File: config.mk
export PLATFORM = asap7
export DESIGN_NAME = keypad_entry
export DESIGN_NICKNAME = d
export VERILOG_FILES = /design/src/rtl/keypad_entry.sv
export SDC_FILE = /design/constraint.sdc
export NUM_CORES = 1
export LEC_CHECK = 0
export ABC_AREA = 1
export BUFFER_PORTS_ARGS = -buffer_cell BUFx2_ASAP7_75t_R
export CORE_ASPECT_RATIO = 0.5
export CORE_MARGIN = 2
export CORE_UTILIZATION = 54
export CORNER = BC
export CTS_CLUSTER_DIAMETER = 15
export CTS_CLUSTER_SIZE = 28
export DETAILED_ROUTE_END_ITERATION = 8
export PLACE_DENSITY = 0.75
export SLEW_MARGIN = 5
export SYNTH_ARGS = -nofsm -noshare
export SYNTH_HDL_FRONTEND = slang
export SYNTH_SLANG_ARGS = --single-unit
File: constraint.sdc
# times in ps, capacitances in fF
create_clock -name clk -period 700 [get_ports clk]
set_input_delay 70 -clock clk [delete_from_list [all_inputs] [get_ports clk]]
set_output_delay 70 -clock clk [all_outputs]
set_load 10 [all_outputs]
File: src/rtl/keypad_entry.sv
// Keypad entry front end: synchronizes scanner keys, debounces them into single events,
// and assembles two decimal operands plus an add/subtract operator for the calculator core.
module keypad_entry #(
  parameter int unsigned W           = 8,
  parameter int unsigned MAX_DIGITS  = 3,
  parameter int unsigned RELEASE_CYC = 4
) (
  input  logic         clk,
  input  logic         rst_n,
  input  logic [3:0]   value,
  input  logic         valid,
  output logic [W-1:0] operand_a,
  output logic [W-1:0] operand_b,
  output logic         op,
  output logic         go,
  output logic         err,
  output logic [W-1:0] disp_value,
  output logic [1:0]   state_o
);

  localparam int unsigned CntW = $clog2(MAX_DIGITS + 1);
  localparam int unsigned RelW = $clog2(RELEASE_CYC + 1);
  localparam int unsigned AccW = W + 4;

  localparam logic [3:0] KeyAdd   = 4'd10;
  localparam logic [3:0] KeySub   = 4'd11;
  localparam logic [3:0] KeyClear = 4'd12;
  localparam logic [3:0] KeyEq    = 4'd13;

  localparam logic [AccW-1:0] MaxVal = AccW'({W{1'b1}});

  typedef enum logic [1:0] {
    StEntryA = 2'd0,
    StEntryB = 2'd1,
    StReady  = 2'd2
  } state_e;

  // Synchronizers, edge detect and re-arm tracking
  logic [3:0]      value_s1, value_s2;
  logic            valid_s1, valid_s2, valid_prev;
  logic            armed_q, armed_d;
  logic [RelW-1:0] rel_cnt_q, rel_cnt_d;
  logic            key_evt;
  logic            evt_q;
  logic [3:0]      key_q;

  // Entry state
  state_e          state_q, state_d;
  logic [W-1:0]    a_q, a_d, b_q, b_d;
  logic [CntW-1:0] cnt_a_q, cnt_a_d, cnt_b_q, cnt_b_d;
  logic            op_q, op_d, go_q, go_d, err_q, err_d;

  // Digit accumulate helpers
  logic [AccW-1:0] acc_sel, acc_new;
  logic [CntW-1:0] cnt_sel;
  logic            digit_ok, is_digit, is_op;

  always_ff @(posedge clk or negedge rst_n) begin
    if (!rst_n) begin
      value_s1   <= 4'd0;
      value_s2   <= 4'd0;
      valid_s1   <= 1'b0;
      valid_s2   <= 1'b0;
      valid_prev <= 1'b0;
    end else begin
      value_s1   <= value;
      value_s2   <= value_s1;
      valid_s1   <= valid;
      valid_s2   <= valid_s1;
      valid_prev <= valid_s2;
    end
  end

  assign key_evt = valid_s2 & ~valid_prev & armed_q;

  // Re-arm only after synced valid has stayed low for RELEASE_CYC cycles in a row.
  always_comb begin
    armed_d   = armed_q;
    rel_cnt_d = rel_cnt_q;
    if (key_evt) begin
      armed_d   = 1'b0;
      rel_cnt_d = '0;
    end else if (!armed_q) begin
      if (valid_s2) begin
        rel_cnt_d = '0;
      end else if (rel_cnt_q == RelW'(RELEASE_CYC - 1)) begin
        armed_d   = 1'b1;
        rel_cnt_d = '0;
      end else begin
        rel_cnt_d = rel_cnt_q + RelW'(1);
      end
    end
  end

  always_ff @(posedge clk or negedge rst_n) begin
    if (!rst_n) begin
      armed_q   <= 1'b1;
      rel_cnt_q <= '0;
      evt_q     <= 1'b0;
      key_q     <= 4'd0;
    end else begin
      armed_q   <= armed_d;
      rel_cnt_q <= rel_cnt_d;
      evt_q     <= key_evt;
      key_q     <= value_s2;
    end
  end

  always_comb begin
    is_digit = (key_q <= 4'd9);
    is_op    = (key_q == KeyAdd) || (key_q == KeySub);
    acc_sel  = (state_q == StEntryA) ? AccW'(a_q) : AccW'(b_q);
    cnt_sel  = (state_q == StEntryA) ? cnt_a_q : cnt_b_q;
    acc_new  = acc_sel * AccW'(10) + AccW'(key_q);
    digit_ok = (cnt_sel != CntW'(MAX_DIGITS)) && (acc_new <= MaxVal);
  end

  always_comb begin
    state_d = state_q;
    a_d     = a_q;
    b_d     = b_q;
    cnt_a_d = cnt_a_q;
    cnt_b_d = cnt_b_q;
    op_d    = op_q;
    err_d   = err_q;
    go_d    = 1'b0;

    if (evt_q) begin
      if (key_q == KeyClear) begin
        state_d = StEntryA;
        a_d     = '0;
        b_d     = '0;
        cnt_a_d = '0;
        cnt_b_d = '0;
        op_d    = 1'b0;
        err_d   = 1'b0;
      end else begin
        unique case (state_q)
          StEntryA: begin
            if (is_digit) begin
              if (digit_ok) begin
                a_d     = acc_new[W-1:0];
                cnt_a_d = cnt_a_q + CntW'(1);
              end else begin
                err_d = 1'b1;
              end
            end else if (is_op) begin
              if (cnt_a_q != '0) begin
                op_d    = (key_q == KeySub);
                b_d     = '0;
                cnt_b_d = '0;
                err_d   = 1'b0;
                state_d = StEntryB;
              end else begin
                err_d = 1'b1;
              end
            end else if (key_q == KeyEq) begin
              err_d = 1'b1;
            end
          end
          StEntryB: begin
            if (is_digit) begin
              if (digit_ok) begin
                b_d     = acc_new[W-1:0];
                cnt_b_d = cnt_b_q + CntW'(1);
              end else begin
                err_d = 1'b1;
              end
            end else if (is_op) begin
              op_d = (key_q == KeySub);
            end else if (key_q == KeyEq) begin
              if (cnt_b_q != '0) begin
                go_d    = 1'b1;
                state_d = StReady;
              end else begin
                err_d = 1'b1;
              end
            end
          end
          StReady: begin
            if (is_digit) begin
              a_d     = W'(key_q);
              cnt_a_d = CntW'(1);
              b_d     = '0;
              cnt_b_d = '0;
              state_d = StEntryA;
            end else if (is_op) begin
              op_d    = (key_q == KeySub);
              b_d     = '0;
              cnt_b_d = '0;
              err_d   = 1'b0;
              state_d = StEntryB;
            end else if (key_q == KeyEq) begin
              go_d = 1'b1;
            end
          end
          default: state_d = StEntryA;
        endcase
      end
    end
  end

  always_ff @(posedge clk or negedge rst_n) begin
    if (!rst_n) begin
      state_q <= StEntryA;
      a_q     <= '0;
      b_q     <= '0;
      cnt_a_q <= '0;
      cnt_b_q <= '0;
      op_q    <= 1'b0;
      go_q    <= 1'b0;
      err_q   <= 1'b0;
    end else begin
      state_q <= state_d;
      a_q     <= a_d;
      b_q     <= b_d;
      cnt_a_q <= cnt_a_d;
      cnt_b_q <= cnt_b_d;
      op_q    <= op_d;
      go_q    <= go_d;
      err_q   <= err_d;
    end
  end

  assign operand_a  = a_q;
  assign operand_b  = b_q;
  assign op         = op_q;
  assign go         = go_q;
  assign err        = err_q;
  assign disp_value = (state_q == StEntryA) ? a_q : b_q;
  assign state_o    = state_q;

endmodule
File: asap7_excerpts/config.mk
# Excerpt of asap7/config.mk
# The design's config.mk overrides what is set with ?=.
export DONT_USE_CELLS          = *x1p*_ASAP7* *xp*_ASAP7*
export DONT_USE_CELLS          += SDF* ICG*
export PLACE_DENSITY ?= 0.60
export MIN_ROUTING_LAYER       ?= M2
export MIN_CLK_ROUTING_LAYER   ?= M4
export MAX_ROUTING_LAYER       ?= M7
File: asap7_excerpts/tech.lef
# Excerpt of asap7/lef/asap7_tech_1x_201209.lef
LAYER M1
  TYPE ROUTING ;
  DIRECTION VERTICAL ;
  PITCH 0.036 ;
  WIDTH 0.018 ;
END M1
LAYER M2
  TYPE ROUTING ;
  DIRECTION HORIZONTAL ;
  WIDTH 0.018 ;
  PITCH 0.045 0.036 ;
END M2
LAYER M3
  TYPE ROUTING ;
  DIRECTION VERTICAL ;
  PITCH 0.036 ;
  WIDTH 0.018 ;
END M3
LAYER M4
  TYPE ROUTING ;
  DIRECTION HORIZONTAL ;
  PITCH 0.048 ;
  WIDTH 0.024 ;
END M4
LAYER M5
  TYPE ROUTING ;
  DIRECTION VERTICAL ;
  PITCH 0.048 ;
  WIDTH 0.024 ;
END M5
LAYER M6
  TYPE ROUTING ;
  DIRECTION HORIZONTAL ;
  PITCH 0.064 ;
  WIDTH 0.032 ;
END M6
LAYER M7
  TYPE ROUTING ;
  DIRECTION VERTICAL ;
  PITCH 0.064 ;
  WIDTH 0.032 ;
  TYPE ROUTING ;
  DIRECTION VERTICAL ;
END M7
# Excerpt of asap7/lef/asap7sc7p5t_28_R_1x_220121a.lef
SITE asap7sc7p5t
  CLASS CORE ;
  SIZE 0.054 BY 0.270 ;
END asap7sc7p5t
File: asap7_excerpts/setRC.tcl
# Excerpt of asap7/setRC.tcl
# Resistance in kohm and capacitance in fF, per um of wire. Final timing uses extracted values instead.
set_layer_rc -layer M2 -resistance 4.62311E-02 -capacitance 1.84542E-01
set_layer_rc -layer M3 -resistance 3.63251E-02 -capacitance 1.53955E-01
set_layer_rc -layer M4 -resistance 2.03083E-02 -capacitance 1.89434E-01
set_layer_rc -layer M5 -resistance 1.93005E-02 -capacitance 1.71593E-01
set_layer_rc -layer M6 -resistance 1.18619E-02 -capacitance 1.76146E-01
set_layer_rc -layer M7 -resistance 1.25311E-02 -capacitance 1.47030E-01
set_wire_rc -signal -resistance 3.23151E-02 -capacitance 1.73323E-01
set_wire_rc -clock -resistance 5.13971E-02 -capacitance 1.44549E-01
File: asap7_excerpts/cells.lib
/* An excerpt, not the whole library; the values are those that the flow read. It holds, for a
   selection of cell families, the type with the most instances after synthesis (run 1). It also
   covers part of the worst setup path after layout (run 1). Delay tables are given for some arcs of
   that path, cut to the rows and columns near its slews and loads. Of an arc's conditions, only
   those that set its delay on the path are kept. All files have the units and conditions of the
   first. Everything else is left out. */
/* asap7/lib/NLDM/asap7sc7p5t_AO_RVT_FF_nldm_211120.lib.gz */
library (asap7sc7p5t_AO_RVT_FF_nldm_211120) {
  delay_model : table_lookup;
  capacitive_load_unit (1,ff);
  leakage_power_unit : "1pW";
  time_unit : "1ps";
  voltage_unit : "1V";
  input_threshold_pct_fall : 50;
  input_threshold_pct_rise : 50;
  nom_temperature : 0;
  nom_voltage : 0.77;
  output_threshold_pct_fall : 50;
  output_threshold_pct_rise : 50;
  slew_lower_threshold_pct_fall : 10;
  slew_lower_threshold_pct_rise : 10;
  slew_upper_threshold_pct_fall : 90;
  slew_upper_threshold_pct_rise : 90;
  operating_conditions (PVT_0P77V_0C) {
    process : 1;
    temperature : 0;
    voltage : 0.77;
  }
  cell (AOI21x1_ASAP7_75t_R) {
    area : 0.11664;
    leakage_power () {
      value : 80.7926;
    }
    pin (Y) {
      direction : output;
      function : "(!A1 * !B) + (!A2 * !B)";
      max_capacitance : 23.04;
    }
    pin (A1) {
      direction : input;
      capacitance : 1.23979;
    }
    pin (A2) {
      direction : input;
      capacitance : 1.08977;
    }
    pin (B) {
      direction : input;
      capacitance : 1.24162;
    }
  }
}
/* asap7/lib/NLDM/asap7sc7p5t_INVBUF_RVT_FF_nldm_220122.lib.gz */
library (asap7sc7p5t_INVBUF_RVT_FF_nldm_211120) {
  cell (INVx1_ASAP7_75t_R) {
    area : 0.04374;
    leakage_power () {
      value : 32.6162;
    }
    pin (Y) {
      direction : output;
      function : "!A";
      max_capacitance : 46.08;
    }
    pin (A) {
      direction : input;
      capacitance : 0.683716;
    }
  }
}
/* asap7/lib/NLDM/asap7sc7p5t_OA_RVT_FF_nldm_211120.lib.gz */
library (asap7sc7p5t_OA_RVT_FF_nldm_211120) {
  lu_table_template (delay_template_7x7_x1) {
    variable_1 : input_net_transition;
    variable_2 : total_output_net_capacitance;
  }
  cell (OAI21x1_ASAP7_75t_R) {
    area : 0.11664;
    pin (Y) {
      direction : output;
      function : "(!A1 * !A2) + (!B)";
      max_capacitance : 46.08;
      timing () {
        related_pin : "A1";
        timing_sense : negative_unate;
        timing_type : combinational;
        cell_rise (delay_template_7x7_x1) {
          index_1 ("10, 20, 40");
          index_2 ("5.76, 11.52, 23.04");
          values ( \
            "22.0504, 36.7651, 65.9289", \
            "25.3339, 39.8842, 68.9281", \
            "31.831, 46.4458, 75.3441" \
          );
        }
      }
    }
    pin (A1) {
      direction : input;
      capacitance : 1.23921;
    }
    pin (A2) {
      direction : input;
      capacitance : 1.07892;
    }
    pin (B) {
      direction : input;
      capacitance : 1.37889;
    }
  }
}
/* asap7/lib/NLDM/asap7sc7p5t_SIMPLE_RVT_FF_nldm_211120.lib.gz */
library (asap7sc7p5t_SIMPLE_RVT_FF_nldm_250407) {
  lu_table_template (delay_template_7x7) {
    variable_1 : input_net_transition;
    variable_2 : total_output_net_capacitance;
  }
  cell (FAx1_ASAP7_75t_R) {
    area : 0.20412;
    pin (CON) {
      direction : output;
      function : "(!A * !B) + (!A * !CI) + (!B * !CI)";
      max_capacitance : 46.08;
    }
    pin (SN) {
      direction : output;
      function : "(A * B * !CI) + (A * !B * CI) + (!A * B * CI) + (!A * !B * !CI)";
      max_capacitance : 46.08;
      timing () {
        related_pin : "B";
        timing_sense : positive_unate;
        timing_type : combinational;
        when : "(!A * CI)";
        cell_fall (delay_template_7x7) {
          index_1 ("5, 10, 20");
          index_2 ("2.88, 5.76, 11.52");
          values ( \
            "53.072, 88.2657, 158.28", \
            "54.5155, 89.7752, 159.843", \
            "57.5141, 92.8292, 163.034" \
          );
        }
      }
    }
    pin (A) {
      direction : input;
      capacitance : 2.04328;
    }
    pin (B) {
      direction : input;
      capacitance : 2.24198;
    }
    pin (CI) {
      direction : input;
      capacitance : 1.65129;
    }
  }
  cell (NAND2x1_ASAP7_75t_R) {
    area : 0.08748;
    cell_leakage_power : 73.0228;
    leakage_power () {
      value : 73.0228;
    }
    pin (Y) {
      direction : output;
      function : "(!A) + (!B)";
      max_capacitance : 46.08;
      timing () {
        related_pin : "B";
        timing_sense : negative_unate;
        timing_type : combinational;
        cell_rise (delay_template_7x7) {
          index_1 ("20, 40, 80");
          index_2 ("2.88, 5.76");
          values ( \
            "17.2648, 25.0184", \
            "22.7989, 31.8865", \
            "30.6842, 42.7136" \
          );
        }
      }
    }
    pin (A) {
      direction : input;
      capacitance : 1.07898;
    }
    pin (B) {
      direction : input;
      capacitance : 1.08055;
    }
  }
  cell (NOR2x1_ASAP7_75t_R) {
    area : 0.08748;
    cell_leakage_power : 45.8729;
    leakage_power () {
      value : 45.8729;
    }
    pin (Y) {
      direction : output;
      function : "(!A * !B)";
      max_capacitance : 46.08;
    }
    pin (A) {
      direction : input;
      capacitance : 1.08944;
    }
    pin (B) {
      direction : input;
      capacitance : 1.10419;
    }
  }
  cell (NOR2x2_ASAP7_75t_R) {
    area : 0.1458;
    pin (Y) {
      direction : output;
      function : "(!A * !B)";
      max_capacitance : 92.16;
      timing () {
        related_pin : "B";
        timing_sense : negative_unate;
        timing_type : combinational;
        cell_fall (delay_template_7x7) {
          index_1 ("20, 40, 80");
          index_2 ("2.88, 5.76, 11.52");
          values ( \
            "11.553, 15.7468, 22.679", \
            "14.6501, 20.1329, 28.7236", \
            "18.793, 26.023, 37.358" \
          );
        }
      }
    }
    pin (A) {
      direction : input;
      capacitance : 2.10831;
    }
    pin (B) {
      direction : input;
      capacitance : 2.22658;
    }
  }
  cell (XOR2x2_ASAP7_75t_R) {
    area : 0.16038;
    pin (Y) {
      direction : output;
      function : "(A * !B) + (!A * B)";
      max_capacitance : 92.16;
      timing () {
        related_pin : "B";
        timing_sense : non_unate;
        timing_type : combinational;
        cell_rise (delay_template_7x7) {
          index_1 ("20, 40, 80");
          index_2 ("2.88, 5.76");
          values ( \
            "30.9757, 35.4471", \
            "35.3928, 39.8584", \
            "41.8523, 46.3264" \
          );
        }
      }
    }
    pin (A) {
      direction : input;
      capacitance : 0.995826;
    }
    pin (B) {
      direction : input;
      capacitance : 1.08174;
    }
  }
}
/* asap7/lib/NLDM/asap7sc7p5t_SEQ_RVT_FF_nldm_220123.lib */
library (asap7sc7p5t_SEQ_RVT_FF_nldm_220123) {
  cell (DFFASRHQNx1_ASAP7_75t_R) {
    area : 0.37908;
    leakage_power () {
      value : 190.671;
    }
    pin (QN) {
      direction : output;
      function : "IQN";
      max_capacitance : 46.08;
    }
    pin (CLK) {
      direction : input;
      capacitance : 0.503152;
    }
    pin (D) {
      direction : input;
      capacitance : 0.623429;
    }
    pin (RESETN) {
      direction : input;
      capacitance : 0.802909;
    }
    pin (SETN) {
      direction : input;
      capacitance : 1.16446;
    }
    ff (IQN,IQNN) {
      clear : "!SETN";
      clocked_on : "CLK";
      next_state : "!D";
      preset : "!RESETN";
    }
  }
}
# --- After elaboration in Yosys (flattened, before gate mapping) ---
# Index checks and enable logic that the tools add are counted.
word_totals:
  inputBits: 7
  ff_bits: 45
  out_inout_bits: 29
classes:
  mul: 1
  eq_ne: 30
  n_addsub: 4
  bitwise_logic: 3
  mux: 78
  n_reduce_logical: 14
  magnitude_cmp: 2
op_table:
  columns: ["op", "n"]
  rows:
  - ["$mux 8", 12]
  - ["$mux 2", 23]
  - ["$ne 3x3->1 const B", 14]
  - ["$mux 1", 31]
  - ["$pmux 8 s3", 1]
  - ["$eq 4x4->1 const B", 4]
  - ["$ne 4x4->1 const B", 4]
  - ["$pmux 8 s2", 1]
  - ["$reduce_and 8->1", 2]
  - ["$add 12x4->12", 1]
  - ["$le 12x8->1 const B", 1]
  - ["$mux 3", 4]
  - ["$pmux 2 s3", 2]
  - ["$mul 8x3->11 const B", 1]
  - ["$reduce_and 9->1", 1]
  - ["$reduce_and 7->1", 1]
  - ["$reduce_bool 3->1", 2]
  - ["$ne 5x5->1 const B", 1]
  - ["$reduce_and 5->1", 1]
  - ["$add 2x1->2 const B", 2]
  - ["$le 4x4->1 const B", 1]
  - ["$pmux 1 s2", 2]
  - ["$pmux 2 s2", 1]
  - ["$reduce_bool 2->1", 2]
  - ["other kinds (16)", 17]

# --- Logic depth before layout (Yosys ltp) ---
# Gate-level depths: netlist (run 1).
logic_depth:
  depth_word: 10
  ltp_mapped: 20

# --- Least setup slack after synthesis (run 1) ---
# No wires, ideal clock.
synth_path:
  path_kind: "register -> register"
  from: "register state_q[1], in the netlist state_o[1]"
  to: "register a_q[0], in the netlist operand_a[0]"
  required_ps: 685.0
  arrival_ps: 367.2
  path_slack_ps: 317.8
  path_stages_with_launch: 14
  setup_time_ps: 15.0
  path_cell_list: "DFFASRHQNx1 BUFx6f NAND2x2 BUFx12f NOR2x2 AOI21x1 AND2x2 NAND2x2 FAx1 NAND3x2 NOR2x2 OAI21x1 AOI21x1 NOR2x2"
synth_between:
  elab_chain_len: 8
  word_cells_on_any_way: 16
synth_lines:
  columns: ["element", "line", "source"]
  rows:
  - ["start, declared", "48", "state_e state_q, state_d;"]
  - ["start signal, assigned", "205", "state_q <= StEntryA;"]
  - ["start signal, assigned", "214", "state_q <= state_d;"]
  - ["$logic_not 2->1", "112, 113, 138", null]
  - ["$mux 8", "112", "acc_sel = (state_q == StEntryA) ? AccW'(a_q) : AccW'(b_q);"]
  - ["$mul 8x3->11", "114", "acc_new = acc_sel * AccW'(10) + AccW'(key_q);"]
  - ["$add 12x4->12", "114", null]
  - ["$le 12x8->1", "115", "digit_ok = (cnt_sel != CntW'(MAX_DIGITS)) && (acc_new <= MaxVal);"]
  - ["$logic_and 1x1->1", "115", null]
  - ["$ne 3x3->1 (no line)", null, null]
  - ["$reduce_and 5->1 (no line)", null, null]
  - ["end signal, assigned", "206", "a_q <= '0;"]
  - ["end signal, assigned", "215", "a_q <= a_d;"]
  - ["end, declared", "49", "logic [W-1:0] a_q, a_d, b_q, b_d;"]
# Several ways; a longest one is shown, not always the timed one.
# A chain may end at the register's enable or synchronous reset.

# --- Worst setup path in the final report (run 1) ---
layout_path:
  from: "register state_q[1], in the netlist state_o[1]"
  to: "register b_q[4], in the netlist operand_b[4]"
layout_between:
  elab_chain_len: 8
  word_cells_on_any_way: 22
layout_lines:
  columns: ["element", "line", "source"]
  rows:
  - ["$logic_not 2->1", "112, 113, 138", null]
  - ["$mux 8", "112", null]
  - ["$mul 8x3->11", "114", null]
  - ["$add 12x4->12", "114", null]
  - ["$le 12x8->1 / $mux 8 (equally long branches)", "115, 163", null]
  - ["$logic_and 1x1->1 / $mux 8 (equally long branches)", "115, 162", null]
  - ["$ne 3x3->1 (no line) / $pmux 8 s3 (equally long branches)", null, null]
  - ["$reduce_and 8->1 (no line) / $mux 8 (equally long branches)", null, null]
  - ["end signal, assigned", "207", "b_q <= '0;"]
  - ["end signal, assigned", "216", "b_q <= b_d;"]
  - ["end, declared", "49", null]
# Several ways; a longest one is shown, not always the timed one. The select of a mux whose other input is x is not followed.

# --- The excerpt's cells in the synthesized netlist (run 1) ---
synth_cell_usage:
  columns: ["cell", "n", "total_area_um2"]
  rows:
  - ["INVx1", 78, 3.412]
  - ["NOR2x1", 47, 4.112]
  - ["DFFASRHQNx1", 45, 17.059]
  - ["NAND2x1", 44, 3.849]
  - ["AOI21x1", 23, 2.683]
  - ["OAI21x1", 19, 2.216]
  - ["XOR2x2", 13, 2.085]
  - ["FAx1", 3, 0.612]
  - ["NOR2x2", 3, 0.437]
  - ["types not in the excerpt (26)", 110, 13.268]
  - ["all cells", 385, 49.732]

# --- Slew, load and delay along the final worst setup path (run 1) ---
# Extracted parasitics: loads include the wires, and delays are computed at the effective capacitance, not at the whole load.
layout_path_start:
  path_kind: "register -> register"
  launch_clk_at_ps: 42.4
layout_arcs:
  columns: ["cell", "pins", "edge_in_out", "input_wire_delay_ps", "input_transition_ps", "fanout", "load_fF", "cell_delay_ps", "t_out_ps"]
  rows:
  - ["DFFASRHQNx1", "CLK to QN", "rise to fall", 0.0, 19.9, 17, 22.10, 99.6, 142.1]
  - ["NAND2x2", "A to Y", "fall to rise", 3.3, 126.0, 13, 17.38, 64.2, 209.6]
  - ["NAND2x1", "B to Y", "rise to fall", 2.4, 84.8, 1, 1.24, 13.6, 225.5]
  - ["NAND2x1", "B to Y", "fall to rise", 0.1, 20.8, 4, 5.52, 24.5, 250.2]
  - ["XOR2x2", "B to Y", "rise to rise", 0.2, 41.5, 3, 4.83, 38.4, 288.8]
  - ["NAND2x2", "A to Y", "rise to fall", 0.5, 20.1, 2, 3.47, 10.1, 299.4]
  - ["FAx1", "B to SN", "fall to fall", 0.2, 12.8, 3, 4.93, 78.4, 377.9]
  - ["NAND3x2", "B to Y", "fall to rise", 0.8, 100.4, 4, 5.57, 38.9, 417.7]
  - ["NOR2x2", "B to Y", "rise to fall", 0.9, 42.4, 4, 5.34, 19.5, 438.1]
  - ["OAI21x1", "A1 to Y", "fall to rise", 0.3, 23.9, 10, 15.44, 50.2, 488.6]
  - ["NAND3x1", "A to Y", "rise to fall", 1.5, 97.8, 1, 2.28, 18.7, 508.7]
  - ["NAND2x2", "B to Y", "fall to rise", 0.2, 29.9, 1, 0.80, 10.4, 519.3]
layout_capture:
  arrival_ps: 519.3
  required_ps: 732.2
  path_slack_ps: 212.9

==> results by group, run 1 <==
Floorplan
  – Initial Utilization: 56.8%
  – Die Width: 17.6 um
  – Die H: ~11 um
  – Core box area: 87.5 um2
  – Num ports: 36
  – Standard-cell rows: 24
  – DIE AREA: about 190 um2

Setup path
  – Worst path bufs/invs: 0
  – R2R Setup Slk: ~210 ps
  – Critical Path RT: 732 ps
  – WS Path Type: flop to flop
  – CP arrival: ~520 ps
  – Reg2reg path depth: 11
  – Worst path slowest cell: DFFASRHQNx1
  – Worst setup SP type: flop
  – Reg2reg end: operand_b[4]
  – Worst path cell trace: NAND2x2 -> NAND2x1 -> NAND2x1 -> XOR2x2 -> NAND2x2 -> FAx1 -> NAND3x2 -> NOR2x2 -> OAI21x1 -> NAND3x1 -> NAND2x2
  – Most used cell, CP: NAND2x2
  – CP top delay family: simple AND/OR/NAND/NOR gates
  – Worst setup EP type: flop
  – Worst flop-to-flop path startpoint: state_o[1]
  – Max stage delay on crit path: 100 ps
  – Crit Path Max Fanout: 17

Logic synthesis
  – Seq cells post-synth: 45
  – Synthesis warning total: 1
  – Yosys top cell by area: DFFASRHQNx1
  – FFs w/ async S/R, synth: 100%
  – Mapped Cells: roughly 390
  – Synthesized area: between 40 and 50 um2
  – Dominant synthesized flop cell: DFFASRHQNx1
  – Area contributors post-synth: DFFASRHQNx1 34%, NOR2x1 8.3%, NAND2x1 7.7%, INVx1 6.9%, NAND3x1 5.8%
  – Syn_area_per_cell: approximately 0.13 um2
  – Post-synthesis sequential area ratio: 34.3%
  – Share of the synthesized area in the top cell type: between 30% and 40%
  – Synth unique cells: 35

Timing
  – FMAX: between 2000 and 2500 MHz
  – Fin. Hold Viols: 0
  – Worst setup margin: 213 ps
  – Max Slew Vio Count: 0
  – Min cycle time layout: around 490 ps
  – Max Clock Skew: between 3 and 4 ps
  – Worst-Margin Slew: around 160 ps
  – RSZ-0062 raised after global routing: false
  – Total negative slack: 0 ps
  – Final setup vio count: 0
  – Period utilisation layout: a little over two thirds
  – Max-slew headroom: roughly half

Placement
  – Routability cong.: between 0.5 and 0.6
  – Setup WS pre-CTS: approximately 220 ps
  – Buffers on Ports: 35
  – Hpwl dp: ~740 um

Detailed routing
  – M4 routed WL: ~89 um
  – DR vias: ~3300
  – M2 wire length: around 360 um
  – Drc violations: 0
  – First-pass detailed-route iteration total: 4
  – Drt first-iter violations: 126
  – Avg WL per Cell: roughly 1.8 um
  – M3 wire len: roughly 420 um
  – Number of routed nets with antenna violations: 0
  – Via-to-Cell Ratio: about 6.5
  – Wirelength, routed: about 900 um

Clock network
  – Hold_buf cts: 0
  – Inserted Clock Buffers: 5
  – H-tree level count: 2
  – Setup Buffers After CTS: 0
  – TritonCTS clock tree: done
  – Root Driver: BUFx4
  – Clock sink count: between 40 and 50
  – Post-cts resize count: 0
  – Clk Latency, worst-skew pair: between 40 and 50 ps
  – Worst-case clock buffer depth: 2
  – Clock Pin Slew Worst Setup and Hold Paths: around 22 ps

Global routing
  – Vias in the first global route: between 3000 and 4000
  – First-pass GRT wire length: 1470 um
  – GRT Util Overall: under 10%
  – Grt ovf: 0
  – Largest net degree at the start of global routing: 46

Hold path
  – Hold/Removal Path Class: input pin to flop
  – Hold Startpoint: value[3]
  – Hold path cells: 1
  – Hold endpoint: value_s1[3]

Job
  – Max Cap Viol: 0

Outcome
  – Outcome: finished clean

Layout
  – Layout cell share with drive strength beyond 1: between 20% and 30%
  – Nets: 470
  – Most frequent cells in the layout: 78 x INVx1, 47 x NOR2x1, 45 x DFFASRHQNx1, 45 x TIEHIx1, 44 x NAND2x1
  – Most common cell after layout, fill and taps aside: INVx1
  – Area grow syn2layout: 10.8%
  – # diodes: 0
==> metal layers <==
metal	global-route usage, %	vias to the layer above	share of wire (%)
M7	0	-	0
M6	0	0	0
M5	1.14	2	2.5
M4	1.60	31	9.9
M3	11.5	180	47
M2	15.0	1809	40
M1	-	1284	-
==> cells in the mapped netlist, types with 2 or more instances <==
master,count
OR4x1,2
NAND2x2,6
NOR2x2,3
AO21x1,12
AND3x1,10
NOR3x1,13
DFFASRHQNx1,45
NAND3x1,18
AOI21x1,23
BUFx6f,3
BUFx2,5
XOR2x2,13
XNOR2x2,3
NAND2x1,44
INVx1,78
AO32x1,2
FAx1,3
AO22x1,2
INVx2,3
AND2x2,14
AOI22x1,2
NOR2x1,47
OAI21x1,19
OA21x2,4
==> flip-flops by register name, summed over array words and instances (netlist names), 2 cells and up <==
| signal | count |
|---|---|
| operand_a | 8 |
| value_s2 | 4 |
| operand_b | 8 |
| value_s1 | 4 |
| key_q | 4 |
| cnt_a_q | 2 |
| rel_cnt_q | 3 |
| state_o | 2 |
| cnt_b_q | 2 |
==> how the worst max path moves through the flow <==
stage                   endpoint  slack [ps]  cells past startpoint  startpoint
floorplan           operand_a[0]         318                     13  state_o[1]
global placement    operand_b[4]         227                     11  state_o[1]
detailed placement  operand_b[6]         220                     11  state_o[1]
CTS                 operand_b[6]         218                     11  state_o[1]
global route        operand_b[4]         194                     11  state_o[1]
finish              operand_b[4]         213                     11  state_o[1]
==> cell type report <==
cell class / count / area (um2)
inverters: 82 / 3.66
well taps: 48 / 1.40
repair buffers: 35 / 2.55
fillers: 513 / 32.4
tie cells: 45 / 1.97
multi-input cells: 246 / 27.7
flip-flops and latches: 45 / 17.1
clock buffers: 6 / 0.583
clock inverters: 2 / 0.175
==> per-stage QoR <==
step                      cell area (um2)  instances  hold WS [ps]  util [%]
after floorplan                      51.7        429          30.8         -
after global placement               54.3        501          30.9      62.1
after detailed placement             54.3        501          31.4      62.1
after CTS                            55.1        509          23.0      63.0
after global routing                 55.1        509          20.9      63.0
final                                55.1        509          22.6      63.0
==> logic make-up (layout without fill, tap and decap cells) <==
family                     Yosys count  count (layout)  synth area share [%]
other                                1              45                0.0880
DFF                                 45              45                  34.3
adders and majority gates            3               3                  1.23
and+or+nand+nor                    161             161                  34.4
AOI/OAI and AO/OA                   66              66                  14.9
xor gates and xnor gates            16              16                  5.16
buffers and inverters               93             125                  9.91
Power of run 1 is not shown: default switching activity piles up to over one toggle a cycle in this logic, so the estimate is an artifact.
==> run 2, diff against run 1 <==
==> constraint.sdc (replaced) <==
# times in ps, capacitances in fF
create_clock -name clk -period 483 [get_ports clk]
set_input_delay 48.3 -clock clk [delete_from_list [all_inputs] [get_ports clk]]
set_output_delay 48.3 -clock clk [all_outputs]
set_load 10 [all_outputs]
==> results by group, run 2 (synthesis gave the netlist of run 1 again) <==
Setup path
  – Most used cell, CP: NAND2x2 (unchanged)
  – Worst path slowest cell: FAx1 (was DFFASRHQNx1)
  – WS Path Type: flop to flop (unchanged)
  – Setup crit start: state_o[1] (unchanged)
  – Worst setup SP type: flop (unchanged)
  – Crit Path Max Fanout: 13 (was 17)
  – Max stage delay on crit path: 80 ps (was 100 ps)
  – Critical Path RT: 515 ps (was 732 ps)
  – Worst path cell trace: NAND2x2 -> NAND2x1 -> NAND2x1 -> XOR2x2 -> NAND2x2 -> FAx1 -> NAND3x2 -> NOR2x2 -> OAI21x1 -> NAND3x1 -> NAND2x2 (unchanged)
  – Worst flop-to-flop path startpoint: state_o[1] (unchanged)
  – Worst setup EP type: flop (unchanged)
  – CP arrival: 438 ps (was 519 ps)

Timing
  – RSZ-0062 raised after global routing: false (unchanged)
  – Total negative slack: 0 ps (unchanged)
  – Period utilisation layout: 83.9% (was 69.6%)
  – Fin. Hold Viols: 0 (unchanged)
  – FMAX: 2470 MHz (was 2050 MHz)
  – Final setup vio count: 0 (unchanged)
  – Worst-Margin Slew: 166 ps (was 161 ps)
  – Max-slew headroom: 48.1% (was 49.6%)
  – Max Slew Vio Count: 0 (unchanged)
  – Min cycle time layout: 405 ps (was 487 ps)
  – Max Clock Skew: 2.93 ps (was 3.79 ps)

Detailed routing
  – Avg WL per Cell: 1.73 um (was 1.76 um)
  – Number of routed nets with antenna violations: 0 (unchanged)
  – Drc violations: 0 (unchanged)
  – First-pass detailed-route iteration total: 3 (was 4)
  – Via-to-Cell Ratio: 6.45 (was 6.50)
  – DR vias: 3324 (was 3306)
  – Wirelength, routed: 893 um (was 897 um)
  – Drt first-iter violations: 49 (was 126)

Layout
  – Nets: 477 (was 470)
  – Layout cell share with drive strength beyond 1: 21.2% (was 20.2%)
  – Most frequent cells in the layout: 78 x INVx1, 47 x NOR2x1, 45 x DFFASRHQNx1, 45 x TIEHIx1, 44 x NAND2x1 (unchanged)
  – Final non-filler cell area: 55.6 um2 (was 55.1 um2)
  – Area grow syn2layout: 11.7% (was 10.8%)
  – Most common cell after layout, fill and taps aside: INVx1 (unchanged)
  – # diodes: 0 (unchanged)
  – Filler cells: 504 (was 513)

Floorplan
  – Standard-cell rows: 24 (unchanged)
  – Die H: 10.8 um (unchanged)
  – DIE AREA: 190 um2 (unchanged)
  – Num ports: 36 (unchanged)
  – Initial Utilization: 56.8% (unchanged)
  – Core box area: 87.5 um2 (unchanged)
  – Die Width: 17.6 um (unchanged)

Hold path
  – Hold Startpoint: valid (was value[3])
  – Hold/Removal Path Class: input pin to flop (unchanged)

Placement
  – Buffers on Ports: 35 (unchanged)
  – Hpwl dp: 728 um (was 735 um)
  – Routability cong.: 0.561 (was 0.550)
  – Placed Area: 54.5 um2 (was 54.3 um2)

Global routing
  – GRT Util Overall: 5.94% (was 6.05%)
  – First-pass GRT wire length: 1430 um (was 1470 um)
  – Largest net degree at the start of global routing: 46 (unchanged)
  – Grt ovf: 0 (unchanged)
  – Vias in the first global route: 2936 (was 3006)

Clock network
  – Inserted Clock Buffers: 5 (unchanged)
  – Clock Pin Slew Worst Setup and Hold Paths: 21 ps (was 22 ps)
  – Clk Latency, worst-skew pair: 44 ps (about the same)
  – TritonCTS clock tree: done (unchanged)
  – Setup Buffers After CTS: 0 (unchanged)
  – Worst-case clock buffer depth: 2 (unchanged)
  – Root Driver: BUFx4 (unchanged)
  – Clock sink count: 45 (unchanged)
  – Hold_buf cts: 0 (unchanged)
  – Post-cts resize count: 0 (unchanged)
  – H-tree level count: 2 (unchanged)

Job
  – Max Cap Viol: 0 (unchanged)

Outcome
  – Outcome: finished clean (unchanged)
[run 2: changes by cell type in the layout (fill, tap and decap cells not counted)]
| cell | before | now |
|---|---|---|
| BUFx2 | 36 | 40 |
| BUFx3 | 0 | 2 |
[run 2: stage by stage]
| stage | instances | worst slack (ps) | utilization [%] | hold WS, ps |
|---|---|---|---|---|
| CTS | 510 | 79.9 | 63.1 | 0.155 |
| global placement | 503 | 89.5 | 62.3 | 31.0 |
| detailed placement | 503 | 82.0 | 62.3 | 31.2 |
| finish | 515 | 77.6 | 63.5 | 12.2 |
| global route | 515 | 66.8 | 63.5 | 10.1 |
| floorplan | 429 | 101 | - | 22.5 |
[run 2: path summary, 6_finish.rpt]
check | to | slack [ps] | cells past startpoint
max | operand_b[4] | 78 | 11
min | valid_s1 | 12 | 2
max reg2reg | operand_b[4] | 78 | 11
min reg2reg | value_s2[1] | 29 | 1
max in group asynchronous | armed_q | 388 | 1
min in group asynchronous | operand_a[7] | 25 | 1
[run 2: critical path: cells and delay by family (launching register included)]
family / cells / cell delay [ps]
XOR/XNOR: 1 / 38
AO/OA/AOI/OAI: 1 / 49
adder cells (fa/ha/maj): 1 / 80
AND/OR/NAND/NOR: 8 / 170
flip-flops: 1 / 51
[run 2: routing by layer]
| metal | vias up | routed length (um) | GRT usage [%] |
|---|---|---|---|
| M1 | 1297 | - | - |
| M2 | 1858 | 371 | 13.9 |
| M3 | 140 | 429 | 11.6 |
| M4 | 29 | 67 | 1.81 |
| M5 | 0 | 24 | 1.48 |
| M6 | 0 | 0 | 0 |
| M7 | - | 0 | 0 |
[run 2: area by class of cell]
class	instances	area, um2	share of cell area [%]
Clock inverter	2	0.175	0.315
Tap cell	48	1.40	2.52
Clock buffer	5	0.510	0.918
Sequential cell	45	17.1	30.7
Timing Repair Buffer	42	3.09	5.56
Inverter	82	3.66	6.59
Multi-Input combinational cell	246	27.7	49.9
Tie cell	45	1.97	3.54
Power of run 2 is left out for the same reason.
==> run 3, diff against run 2 <==
--- a/config.mk
+++ b/config.mk
@@ -14,7 +14,7 @@
 export CTS_CLUSTER_DIAMETER = 15
 export CTS_CLUSTER_SIZE = 28
 export DETAILED_ROUTE_END_ITERATION = 8
-export PLACE_DENSITY = 0.75
+export PLACE_DENSITY = 0.78
 export SLEW_MARGIN = 5
 export SYNTH_ARGS = -nofsm -noshare
 export SYNTH_HDL_FRONTEND = slang
==> constraint.sdc (replaced) <==
# times in ps, capacitances in fF
create_clock -name clk -period 350 [get_ports clk]
set_input_delay 35 -clock clk [delete_from_list [all_inputs] [get_ports clk]]
set_output_delay 35 -clock clk [all_outputs]
set_load 10 [all_outputs]
==> results by group, run 3 (synthesis gave the netlist of run 1 again) <==
Outcome
  – Outcome: finished clean (unchanged)

Floorplan
  – DIE AREA: 190 um2 (unchanged)
  – Standard-cell rows: 24 (unchanged)
  – Die Width: 17.6 um (unchanged)
  – Initial Utilization: 56.8% (unchanged)
  – Num ports: 36 (unchanged)
  – Core box area: 87.5 um2 (unchanged)
  – Die H: 10.8 um (unchanged)

Clock network
  – Root Driver: BUFx4 (unchanged)
  – Worst-case clock buffer depth: 2 (unchanged)
  – Clock Pin Slew Worst Setup and Hold Paths: 21 ps (about the same)
  – TritonCTS clock tree: done (unchanged)
  – Inserted Clock Buffers: 5 (unchanged)
  – Clock sink count: 45 (unchanged)
  – H-tree level count: 2 (unchanged)
  – Clk Latency, worst-skew pair: 44 ps (about the same)

Layout
  – Layout cell share with drive strength beyond 1: 27.1% (was 21.2%)
  – Fin cells: 550 (was 515)
  – Filler cells: 469 (was 504)
  – Nets: 511 (was 477)
  – # diodes: 0 (unchanged)
  – Most frequent cells in the layout: 78 x INVx1, 47 x NOR2x1, 45 x DFFASRHQNx1, 45 x TIEHIx1, 45 x BUFx2 (was 78 x INVx1, 47 x NOR2x1, 45 x DFFASRHQNx1, 45 x TIEHIx1, 44 x NAND2x1)
  – Area grow syn2layout: 19.6% (was 11.7%)
  – Most common cell after layout, fill and taps aside: INVx1 (unchanged)
  – Final non-filler cell area: 59.5 um2 (was 55.6 um2)

Placement
  – Placed cells: 518 (was 503)
  – Routability cong.: 0.579 (was 0.561)
  – Placed Area: 56.4 um2 (was 54.5 um2)
  – Hpwl dp: 744 um (was 728 um)
  – Buffers on Ports: 35 (unchanged)

Setup path
  – R2R Setup Slk: 14 ps (was 78 ps)
  – Reg2reg path depth: 19 (was 11)
  – Crit Path Max Fanout: 10 (was 13)
  – Worst setup EP type: flop (unchanged)
  – Worst setup SP type: flop (unchanged)
  – Worst flop-to-flop path startpoint: state_o[0] (was state_o[1])
  – Critical Path RT: 381 ps (was 515 ps)
  – WS Path Type: flop to flop (unchanged)
  – CP arrival: 367 ps (was 438 ps)
  – Reg2reg end: operand_b[4] (unchanged)

Timing
  – Total negative slack: 0 ps (unchanged)
  – Max-slew headroom: 51.1% (was 48.1%)
  – FMAX: 2980 MHz (was 2470 MHz)
  – Period utilisation layout: 95.9% (was 83.9%)
  – Final setup vio count: 0 (unchanged)
  – Max Slew Vio Count: 0 (unchanged)
  – Fin. Hold Viols: 0 (unchanged)
  – RSZ-0062 raised after global routing: false (unchanged)
  – Worst-Margin Slew: 156 ps (was 166 ps)
  – Min cycle time layout: 336 ps (was 405 ps)
  – Max Clock Skew: 2.89 ps (was 2.93 ps)

Detailed routing
  – M4 routed WL: 88 um (was 67 um)
  – Via-to-Cell Ratio: 6.22 (was 6.45)
  – First-pass detailed-route iteration total: 3 (unchanged)
  – M3 wire len: 455 um (was 429 um)
  – DR vias: 3423 (was 3324)
  – Avg WL per Cell: 1.67 um (was 1.73 um)
  – Number of routed nets with antenna violations: 0 (unchanged)
  – Drc violations: 0 (unchanged)
  – Drt first-iter violations: 87 (was 49)
  – Wirelength, routed: 920 um (was 893 um)
  – M2 wire length: 355 um (was 371 um)

Hold path
  – Hold/Removal Path Class: input pin to flop (unchanged)
  – Hold path cells: 3 (was 2)
  – Hold Startpoint: value[1] (was valid)
  – Hold endpoint: value_s1[1] (was valid_s1)

Global routing
  – Grt ovf: 0 (unchanged)
  – First-pass GRT wire length: 1480 um (was 1430 um)
  – GRT Util Overall: 6.07% (was 5.94%)
  – Largest net degree at the start of global routing: 46 (unchanged)
  – Vias in the first global route: 3112 (was 2936)

Job
  – Max Cap Viol: 0 (unchanged)
run 3: cell count changes in the layout (fill, tap and decap cells not counted), sizes merged:
cell     before  now
BUF          47   82
CKINVDC       0    1
INV          84   83
run 3: final cells by class:
cell class | count | area, um2 | share of cell area [%]
inverters | 82 | 3.66 | 6.15
well taps | 48 | 1.40 | 2.35
multi-input cells | 246 | 28.0 | 47.0
flip-flops and latches | 45 | 17.1 | 28.7
clock inverters | 2 | 0.408 | 0.687
tie cells | 45 | 1.97 | 3.31
repair buffers | 76 | 6.31 | 10.6
clock buffers | 6 | 0.685 | 1.15
run 3: routing by layer:
layer	track usage (%)	vias up	share of wire (%)
M5	1.10	0	2.3
M2	14.1	1840	39
M1	-	1364	-
M7	0	-	0
M4	1.89	32	9.6
M6	0	0	0
M3	12.2	187	49
run 3: worst max path at each step:
stage                        end  slack (ps)       start
floorplan           operand_a[0]         -31  state_o[1]
global placement    operand_a[0]         0.5  state_o[1]
detailed placement  operand_a[0]          -7  state_o[0]
CTS                 operand_a[0]          12  state_o[0]
global route        operand_a[0]         0.5  state_o[0]
finish              operand_b[4]          14  state_o[0]
run 3: repair_timing:
action	4_1_cts	5_1_grt
gates resized for setup	0	1
setup buffers	2	12
pin swaps	1	1
endpoints found under the hold margin	5	0
hold buffers	10	0
cloned	0	0
setup endpoints to repair	20	14
run 3: critical path, cell delays in order (launching register included):
cell,delay (ps)
DFFASRHQNx1,53
NAND2x2,23
BUFx3,17
NAND2x1,7
NAND2x1,11
XOR2x2,25
NAND2x2,13
FAx1,19
INVx1,13
AOI21x1,8
AOI21x1,17
NAND2x1,13
INVx1,15
NOR2x1,10
NAND2x1,10
NOR2x1,9
AOI21x1,12
BUFx6f,20
OAI21x1,11
NAND2x2,10
run 3: per-stage QoR:
stage / util, % / hold WS [ps] / worst slack (ps)
after floorplan: - / 9.21 / -30.6
after global placement: 64.5 / 30.9 / 0.526
after detailed placement: 64.5 / 31.6 / -6.61
after CTS: 66.7 / 10.1 / 11.7
after global routing: 68.0 / 8.77 / 0.502
final: 68.0 / 10.6 / 14.3
Power of run 3 is left out for the same reason.
